--- src/rtl/sm3_ch_arb.sv ---
// Shares one SM3 core between CH_NUM message requesters; grant is locked per message until its digest returns.
// Build option: SM3_ARB_FIX_PRIO_EN selects fixed lowest-index priority instead of round-robin.
module sm3_ch_arb #(
    parameter int CH_NUM = 4,
    localparam int CW = (CH_NUM > 1) ? $clog2(CH_NUM) : 1
) (
    input  logic                   clk,
    input  logic                   rst_n,
    input  logic [CH_NUM*32-1:0]   ch_msg_d,
    input  logic [CH_NUM*4-1:0]    ch_msg_vld_byte,
    input  logic [CH_NUM-1:0]      ch_msg_vld,
    input  logic [CH_NUM-1:0]      ch_msg_lst,
    output logic [CH_NUM-1:0]      ch_msg_rdy,
    output logic [31:0]            core_msg_d,
    output logic [3:0]             core_msg_vld_byte,
    output logic                   core_msg_vld,
    output logic                   core_msg_lst,
    input  logic                   core_msg_rdy,
    input  logic [255:0]           core_res,
    input  logic                   core_res_vld,
    output logic [255:0]           res_d,
    output logic [CH_NUM-1:0]      res_vld,
    output logic [CW-1:0]          res_ch,
    output logic                   busy
);

    typedef enum logic [1:0] {
        IDLE     = 2'd0,
        XFER     = 2'd1,
        WAIT_RES = 2'd2
    } state_t;

    state_t              state_reg;
    state_t              state_next;
    logic [CW-1:0]       grant_reg;
    logic [CW-1:0]       ptr;
    logic [CW-1:0]       arb_win;
    logic                arb_found;
    logic [CW:0]         arb_idx;
    logic [255:0]        res_d_reg;
    logic [CH_NUM-1:0]   res_vld_reg;
    logic [CW-1:0]       res_ch_reg;

    logic [31:0]         ch_d  [CH_NUM];
    logic [3:0]          ch_vb [CH_NUM];

    generate
        for (genvar gi = 0; gi < CH_NUM; gi++) begin : g_unpack
            assign ch_d[gi]  = ch_msg_d[32*gi +: 32];
            assign ch_vb[gi] = ch_msg_vld_byte[4*gi +: 4];
        end
    endgenerate

    logic [31:0] sel_d;
    logic [3:0]  sel_vb;
    logic        sel_vld;
    logic        sel_lst;
    logic        xfer_fire;
    logic        res_done;

    assign sel_d     = ch_d[grant_reg];
    assign sel_vb    = ch_vb[grant_reg];
    assign sel_vld   = ch_msg_vld[grant_reg];
    assign sel_lst   = ch_msg_lst[grant_reg];
    assign xfer_fire = (state_reg == XFER) && sel_vld && core_msg_rdy;
    assign res_done  = (state_reg == WAIT_RES) && core_res_vld;

    // Rotating search starting at ptr; with ptr held at 0 this degenerates to fixed priority.
    always_comb begin
        arb_win   = '0;
        arb_found = 1'b0;
        arb_idx   = '0;
        for (int i = 0; i < CH_NUM; i++) begin
            arb_idx = {1'b0, ptr} + (CW+1)'(i);
            if (arb_idx >= (CW+1)'(CH_NUM))
                arb_idx = arb_idx - (CW+1)'(CH_NUM);
            if (!arb_found && ch_msg_vld[arb_idx[CW-1:0]]) begin
                arb_found = 1'b1;
                arb_win   = arb_idx[CW-1:0];
            end
        end
    end

    always_ff @(posedge clk or negedge rst_n) begin
        if (!rst_n)
            state_reg <= IDLE;
        else
            state_reg <= state_next;
    end

    always_comb begin
        state_next = state_reg;
        case (state_reg)
            IDLE:     if (|ch_msg_vld)             state_next = XFER;
            XFER:     if (xfer_fire && sel_lst)    state_next = WAIT_RES;
            WAIT_RES: if (core_res_vld)            state_next = IDLE;
            default:                               state_next = IDLE;
        endcase
    end

    always_comb begin
        core_msg_d        = '0;
        core_msg_vld_byte = '0;
        core_msg_vld      = 1'b0;
        core_msg_lst      = 1'b0;
        ch_msg_rdy        = '0;
        busy              = (state_reg != IDLE);
        if (state_reg == XFER) begin
            core_msg_d              = sel_d;
            core_msg_vld_byte       = sel_vb;
            core_msg_vld            = sel_vld;
            core_msg_lst            = sel_lst;
            ch_msg_rdy[grant_reg]   = core_msg_rdy;
        end
    end

    always_ff @(posedge clk or negedge rst_n) begin
        if (!rst_n)
            grant_reg <= '0;
        else if (state_reg == IDLE && (|ch_msg_vld))
            grant_reg <= arb_win;
    end

    always_ff @(posedge clk or negedge rst_n) begin
        if (!rst_n) begin
            res_d_reg   <= '0;
            res_vld_reg <= '0;
            res_ch_reg  <= '0;
        end else begin
            res_vld_reg <= '0;
            if (res_done) begin
                res_d_reg   <= core_res;
                res_ch_reg  <= grant_reg;
                res_vld_reg <= CH_NUM'(1) << grant_reg;
            end
        end
    end

`ifdef SM3_ARB_FIX_PRIO_EN
    assign ptr = '0;
`else
    logic [CW-1:0] ptr_reg;

    // Next search starts just past the channel that was served last.
    always_ff @(posedge clk or negedge rst_n) begin
        if (!rst_n)
            ptr_reg <= '0;
        else if (res_done)
            ptr_reg <= (grant_reg == CW'(CH_NUM-1)) ? '0 : grant_reg + CW'(1);
    end

    assign ptr = ptr_reg;
`endif

    assign res_d   = res_d_reg;
    assign res_vld = res_vld_reg;
    assign res_ch  = res_ch_reg;

endmodule

--- config.mk ---
export PLATFORM = asap7
export DESIGN_NAME = sm3_ch_arb
export DESIGN_NICKNAME = d
export VERILOG_FILES = /design/src/rtl/sm3_ch_arb.sv
export SDC_FILE = /design/constraint.sdc
export NUM_CORES = 1
export LEC_CHECK = 0
export BUFFER_PORTS_ARGS = -buffer_cell BUFx2_ASAP7_75t_R
export CORE_UTILIZATION = 38
export CORNER = BC
export DETAILED_ROUTE_END_ITERATION = 6
export PLACE_DENSITY = 0.7
export SYNTH_ARGS = -nofsm -noshare
export SYNTH_HDL_FRONTEND = slang
export SYNTH_SLANG_ARGS = --single-unit
--- constraint.sdc ---
# times in ps, capacitances in fF
create_clock -name clk -period 150 [get_ports clk]
set_clock_uncertainty 5 [all_clocks]
set_input_delay 15 -clock clk [delete_from_list [all_inputs] [get_ports clk]]
set_output_delay 15 -clock clk [all_outputs]
set_load 1 [all_outputs]
==> impl_metrics.yaml, run 1 <==
finish:
  register_area_um2: 102
  multi_input_area_um2: 90.8
  share_of_final_layout_standard_cells_stronger_than_drive_strength_1: 0.711
  n_fill_cell: 1794
  layout.core_utilization: 0.703
  syn_to_final_growth_pct: 82.8
  stdcell_count: 3451
  largest_reg_flops: 256
  diodes: 0
  num-nets-final: 3687
routing:
  drt_pass1_iterations: 4
  route.detailed.vias_per_inst: 6.81
  detail_route.wirelength_mm: 9.17
  drt_drc_violations_left: 0
  drtAntennaViolNets: 0
  vias: 23493
  drtIter0Drc: 385
  route.detailed.wl_per_inst_um: 2.66
placement:
  finalWeightedCongestion: 0.684
  pre_cts_ws_ps: -50.1
  dp.cells: 2564
  hpwlAfterDp_mm: 5.02
  place.port_buffers: 716
sta:
  slew_headroom: 0.705
  grt_setup_unrepaired: "true"
  hold_viol: 0
  worst_slew_pin_tran_ps: 94.3
  final_critical_path_setup_slack_ps: -113
  fin_crit_ps: 263
  post-route-period-util: 1.76
  achievable-frequency_ghz: 3.80
  timing.final.setup_violations: 522
  maxSlewViolCount: 0
clocking:
  cts_num_sinks: 268
  cts-root-to-sink-buffers: 3
  clk_pin_slew_ps: 16
  clock_tree.root_cell: "BUFx8"
  cts_tree: "done"
  clk_latency_ps: 63
  numCtsBuffers: 15
  cts_max_level: 1
grt:
  grt_pass1_vias: 19870
  global_route.overflow_total: 0
  grt_use_total: 0.140
  pin_count_of_the_biggest_net_entering_global_routing: 57
  grt_first_pass_wirelength_mm: 11.0
yosys:
  async_reset_ff_frac: 1.00
  synth.largest_area_cell: "DFFASRHQNx1"
  synthesis.instances: 1428
  ys_dominant_reg_cell: "DFFASRHQNx1"
  synth.lib_cells_used.distinct: 35
  synth.avg_cell_area_um2: 0.140
  ys_warn_count: 1
  synth_largest_type_area_fraction: 0.509
  mappedNetlistArea_um2: 200
  synth_sequential_area_ratio: 0.509
  synth.ff_latch_count: 268
  post_synth_main_area_contributors: "DFFASRHQNx1 51%, AND2x2 15%, AO21x2 11%, INVx1 5.9%, AO21x1 4.5%"
power_and_ir_drop:
  power.static_leakage_nw: 234
  power.share.sequential: 0.295
  power.switching_fraction: 0.345
  vdd_ir_max_mv: 13.9
  power_report.internal_total_mw: 9.01
  power.combinational.fraction: 0.566
  power.net_switching_mw: 4.74
  power_density_mw_per_mm2: 37600
  power.share.clock: 0.139
floorplanning:
  fp-row-count: 84
  design.die.area_um2: 621
  start_util: 0.385
  dieHeight_um: 24.9
  ios: 717
  die_width_um: 24.9
  core_area_um2: 519
outcome:
  run_status: "finished with violations"
  violations_in_the_final_reports: "setup timing"
worst_setup_path:
  timing.critical_path.fanout_max: 8
  setup.reg_to_reg.worst_slack_ps: -59
  crit_end_element: "output port"
  worst-endpoint-required_ps: 130
  worstPathArrival_ps: 243
  critical_path_class: "flop to output port"
  critical_path.startpoint_type: "flop"
min_path:
  worst_hold_path_class: "input pin to flop"
job:
  drv_cap: 0
==> power by group through the flow <==
stage                     combinational [mW]  sequential, mW  clock [mW]
after floorplan                         3.99            4.01           0
after global placement                  6.23            4.04           0
after detailed placement                6.26            4.05           0
after CTS                               7.00            3.98        1.89
after global routing                    7.97            4.08        1.98
final                                   7.77            4.06        1.91
==> metrics by stage <==
stage / cell area [µm²] / setup TNS, ps / hold slack (ps) / power [mW]
after floorplan: 218 / -4923 / -6.90 / 8.00
after global placement: 272 / -8483 / 17.5 / 10.3
after detailed placement: 272 / -8835 / 17.0 / 10.3
after CTS: 335 / -15850 / -18.2 / 12.9
after global routing: 365 / -20585 / 0.156 / 14.0
final: 365 / -17654 / 2.43 / 13.7
==> metal layers <==
| layer | wire length, µm | vias up | global-route usage |
|---|---|---|---|
| M6 | 11 | 2 | 0 |
| M3 | 4630 | 2873 | 0.301 |
| M5 | 608 | 10 | 0.0442 |
| M4 | 1610 | 615 | 0.0677 |
| M7 | 3 | - | 0 |
| M2 | 2310 | 12180 | 0.272 |
| M1 | - | 7813 | - |
==> synth_stat cells, types with 3 or more instances <==
cell,number
AOI21x1,3
AO21x1,103
NAND2x1,10
OR3x1,5
AND3x1,7
OAI21x1,3
OA21x2,7
DFFASRHQNx1,268
BUFx2,32
AND2x2,332
BUFx6f,50
OR2x2,40
BUFx4f,4
OA211x2,39
AO21x2,225
INVx1,271
AND4x1,4
BUFx3,4
==> final timing paths <==
kind,start,endpoint,cells past startpoint
worst max register to register,state_reg[0],res_d[86],8
min in group asynchronous,rst_n,res_d[211],5
worst min register to register,res_d[191],res_d[191],2
worst max-delay path,grant_reg[0],core_msg_d[3],7
worst min-delay path,core_res[255],res_d[255],6
max in group asynchronous,rst_n,res_d[157],6
==> final cells by class <==
class                           count  share of cell area
Tie cell                          268              0.0321
Inverter                          274              0.0334
Clock inverter                      6             0.00192
Timing Repair Buffer             1655               0.379
Sequential cell                   268               0.278
Tap cell                          168              0.0134
Multi-Input combinational cell    793               0.249
Clock buffer                       19              0.0133
==> worst max-delay path, stage by stage, from the launching register on <==
cell,delay (ps)
DFFASRHQNx1,43
BUFx6f,22
INVx8,13
BUFx24,23
AO21x1,17
OR2x2,16
OA211x2,25
BUFx3,14
==> cells in the final DEF, fill, tap and decap left out, drive strengths merged, types with 4 or more instances in the layout <==
master | synthesis | layout
DFFASRHQN | 268 | 268
AND4 | 4 | 4
AO21 | 328 | 328
OR3 | 6 | 6
NAND2 | 10 | 10
OR2 | 40 | 40
AND3 | 8 | 8
INV | 274 | 279
OA211 | 39 | 39
OA21 | 7 | 7
BUF | 92 | 1674
AND2 | 332 | 332
TIEHI | 1 | 268
==> cell families after synthesis <==
group                  after synthesis  synth area share
AO/OA/AOI/OAI                      386             0.195
buffers and inverters              366             0.115
flip-flops                         268             0.509
other                                1          0.000219
AND/OR/NAND/NOR                    407             0.181
==> what timing repair did <==
action                                 4_1_cts  5_1_grt
pin swaps                                   92       98
setup endpoints to repair                  450      572
cloned                                      23       14
setup buffers                               21       16
endpoints found under the hold margin      528      260
resized for setup                          247      169
hold buffers                               527      267
No activity file was read; power rests on OpenSTA's default activity.
==> run 2, diff against run 1 <==
- ABC_AREA: default -> 1
==> impl_metrics.yaml, run 2 <==
outcome:
  run_status: "finished with violations"
  violations_in_the_final_reports: "hold timing, setup timing"
placement:
  pre_cts_ws_ps: -29.2
  place.port_buffers: 716
  hpwlAfterDp_mm: 5.00
  finalWeightedCongestion: 0.682
yosys:
  synth_sequential_area_ratio: 0.522
  post_synth_main_area_contributors: "DFFASRHQNx1 52%, NOR2x1 13%, AO21x2 10%, INVx1 6.2%, AO22x1 4.9%"
  ys_top_cells_by_count: "279 x NOR2x1, 276 x INVx1, 268 x DFFASRHQNx1, 200 x AO21x2, 72 x AO22x1"
  ys_dominant_reg_cell: "DFFASRHQNx1"
  yosys.cell_count.top_type: "NOR2x1"
  synth.avg_cell_area_um2: 0.146
  synth.lib_cells_used.distinct: 28
  async_reset_ff_frac: 1.00
  synth_largest_type_area_fraction: 0.522
  synthesis.instances: 1333
  synth_compound_gate_area_share: 0.213
  synthSimpleGateAreaFrac: 0.143
  synth.ff_latch_count: 268
  mappedNetlistArea_um2: 195
  post_synth_xor_area_fraction: 0.00165
  synthAdderAreaFrac: 0
  ys_warn_count: 1
  combinational_family_with_the_most_area_after_synthesis: "compound AO/OA/AOI/OAI gates"
  synth.largest_area_cell: "DFFASRHQNx1"
sta:
  worst_slew_pin_tran_ps: 140
  fin_crit_ps: 252
  slew_headroom: 0.564
  timing.final.setup_violations: 570
  final_critical_path_setup_slack_ps: -102
  achievable-frequency_ghz: 3.97
  grt_setup_unrepaired: "true"
  hold_viol: 1
  final.hold.worst_slack_ps: -3.12
  post-route-period-util: 1.68
  maxSlewViolCount: 0
floorplanning:
  design.die.area_um2: 607
  ios: 717
  die_width_um: 24.6
  dieHeight_um: 24.6
  start_util: 0.385
  fp-row-count: 83
  core_area_um2: 506
finish:
  layout_commonest_cell: "BUFx2"
  layout.core_utilization: 0.818
  final_cell_mix: "1497 x BUFx2, 550 x BUFx3, 273 x INVx1"
  diodes: 0
  largest_reg_flops: 256
  num-nets-final: 4147
  n_fill_cell: 1312
  share_of_final_layout_standard_cells_stronger_than_drive_strength_1: 0.734
  multi_input_area_um2: 85.4
  register_area_um2: 102
  syn_to_final_growth_pct: 113
grt:
  pin_count_of_the_biggest_net_entering_global_routing: 40
  grt_use_total: 0.142
  grtUsagem3: 0.309
  top_usage_layer: "M3"
  global_route.overflow_total: 0
  groute.layer.m2.usage: 0.272
  grt_first_pass_wirelength_mm: 11.0
  globalRoutem4Util: 0.0609
  grt_pass1_vias: 19676
clocking:
  cts_num_sinks: 268
  cts_max_level: 1
  clk_pin_slew_ps: 18
  cts_tree: "done"
  numCtsBuffers: 16
  cts-root-to-sink-buffers: 3
  clock_tree.root_cell: "BUFx8"
  clk_latency_ps: 69
routing:
  drtAntennaViolNets: 0
  drtIter0Drc: 628
  drt_pass1_iterations: 4
  detail_route.wirelength_mm: 11.3
  vias: 27031
  drt_drc_violations_left: 0
  route.detailed.vias_per_inst: 6.91
  route.detailed.wl_per_inst_um: 2.90
worst_setup_path:
  timing.critical_path.fanout_max: 10
  critical_path.slowest_cell: "DFFASRHQNx1"
  cell_breakdown_of_the_critical_path: "BUFx3, NOR2x2, BUFx6f, AO22x1, OA21x2, BUFx2"
  crit_end_element: "output port"
  cp_num_buf_inv: 3
  worst-endpoint-required_ps: 130
  critical_path_class: "flop to output port"
  critical_path.top_delay_family: "buffers and inverters"
  critical_path.startpoint_type: "flop"
  critical_path.max_stage_delay_ps: 45
  worstPathArrival_ps: 232
power_and_ir_drop:
  vdd_ir_max_mv: 25.6
  power.switching_fraction: 0.360
  power.share.sequential: 0.277
  power.share.clock: 0.100
  power.combinational.fraction: 0.624
  power.net_switching_mw: 7.87
  power.static_leakage_nw: 255
  power_report.internal_total_mw: 14.0
  power_density_mw_per_mm2: 52700
  design_power_total_mw: 21.8
min_path:
  worst_hold_path_class: "input pin to flop"
job:
  drv_cap: 0
-- run 2: layer usage --
layer | up-vias | wire, µm
M7 | - | 4
M6 | 2 | 4
M5 | 20 | 881
M4 | 802 | 2000
M3 | 3891 | 5690
M2 | 13657 | 2730
M1 | 8659 | -
-- run 2: power by group through the flow --
stage	sequential, mW	combinational (mW)	clock, mW
2_1_floorplan	6.32	5.57	0
6_report	6.03	13.6	2.18
4_1_cts	6.39	9.29	2.12
3_3_place_gp	6.42	8.31	0
5_1_grt	6.04	13.9	2.22
3_5_place_dp	6.46	8.39	0
-- run 2: path summary, 6_finish.rpt --
path,startpoint,endpoint,slack (ps),cells after the start
setup / recovery,grant_reg[0],core_msg_d[31],-102,6
hold / removal,ch_msg_lst[3],state_reg[0],-3,8
setup reg to reg,state_reg[1],res_d[91],-57,9
hold reg to reg,res_ch[0],res_ch[0],44,2
max in group asynchronous,rst_n,res_d[152],31,6
min in group asynchronous,rst_n,res_d[77],2,5
-- run 2: worst reg2reg max path: stages (launching register included) --
cell and delay [ps]:
DFFASRHQNx1 46, INVx2 11, BUFx6f 14, AND3x4 20, BUFx12f 17, BUFx12f 23
BUFx6f 16, BUFx12f 13, NOR2x2 10, AO21x2 14
-- run 2: metrics by stage --
| stage | hold slack (ps) | area, µm² | instances | TNS (ps) |
|---|---|---|---|---|
| after detailed placement | 18.0 | 279 | 2506 | -6963 |
| after CTS | -25.1 | 343 | 3133 | -19871 |
| final | -3.12 | 414 | 3911 | -18090 |
| after global routing | -0.738 | 414 | 3911 | -20445 |
| after floorplan | -6.90 | 222 | 1600 | -6799 |
| after global placement | 18.1 | 279 | 2506 | -6938 |
-- run 2: what timing repair did --
action	in CTS	in global routing
gates resized for setup	209	393
pin swaps	92	61
hold buffers	523	527
setup buffers	33	249
gates cloned	43	17
setup endpoints to repair	571	573
hold endpoints to repair	526	260
-- run 2: cell type report --
class / instances / share of cell area
inverter: 279 / 0.0298
clock buffer: 21 / 0.0136
tie: 268 / 0.0283
tap: 166 / 0.0117
clock inverter: 7 / 0.00278
timing repair buffer: 2196 / 0.462
multi-input combinational: 706 / 0.206
sequential: 268 / 0.245
-- run 2: kinds of logic after synthesis --
logic type	count (synthesis)
AND/OR/NAND/NOR	313
other	1
XOR/XNOR	2
AO/OA/AOI/OAI	390
flip-flops	268
buffers and inverters	359
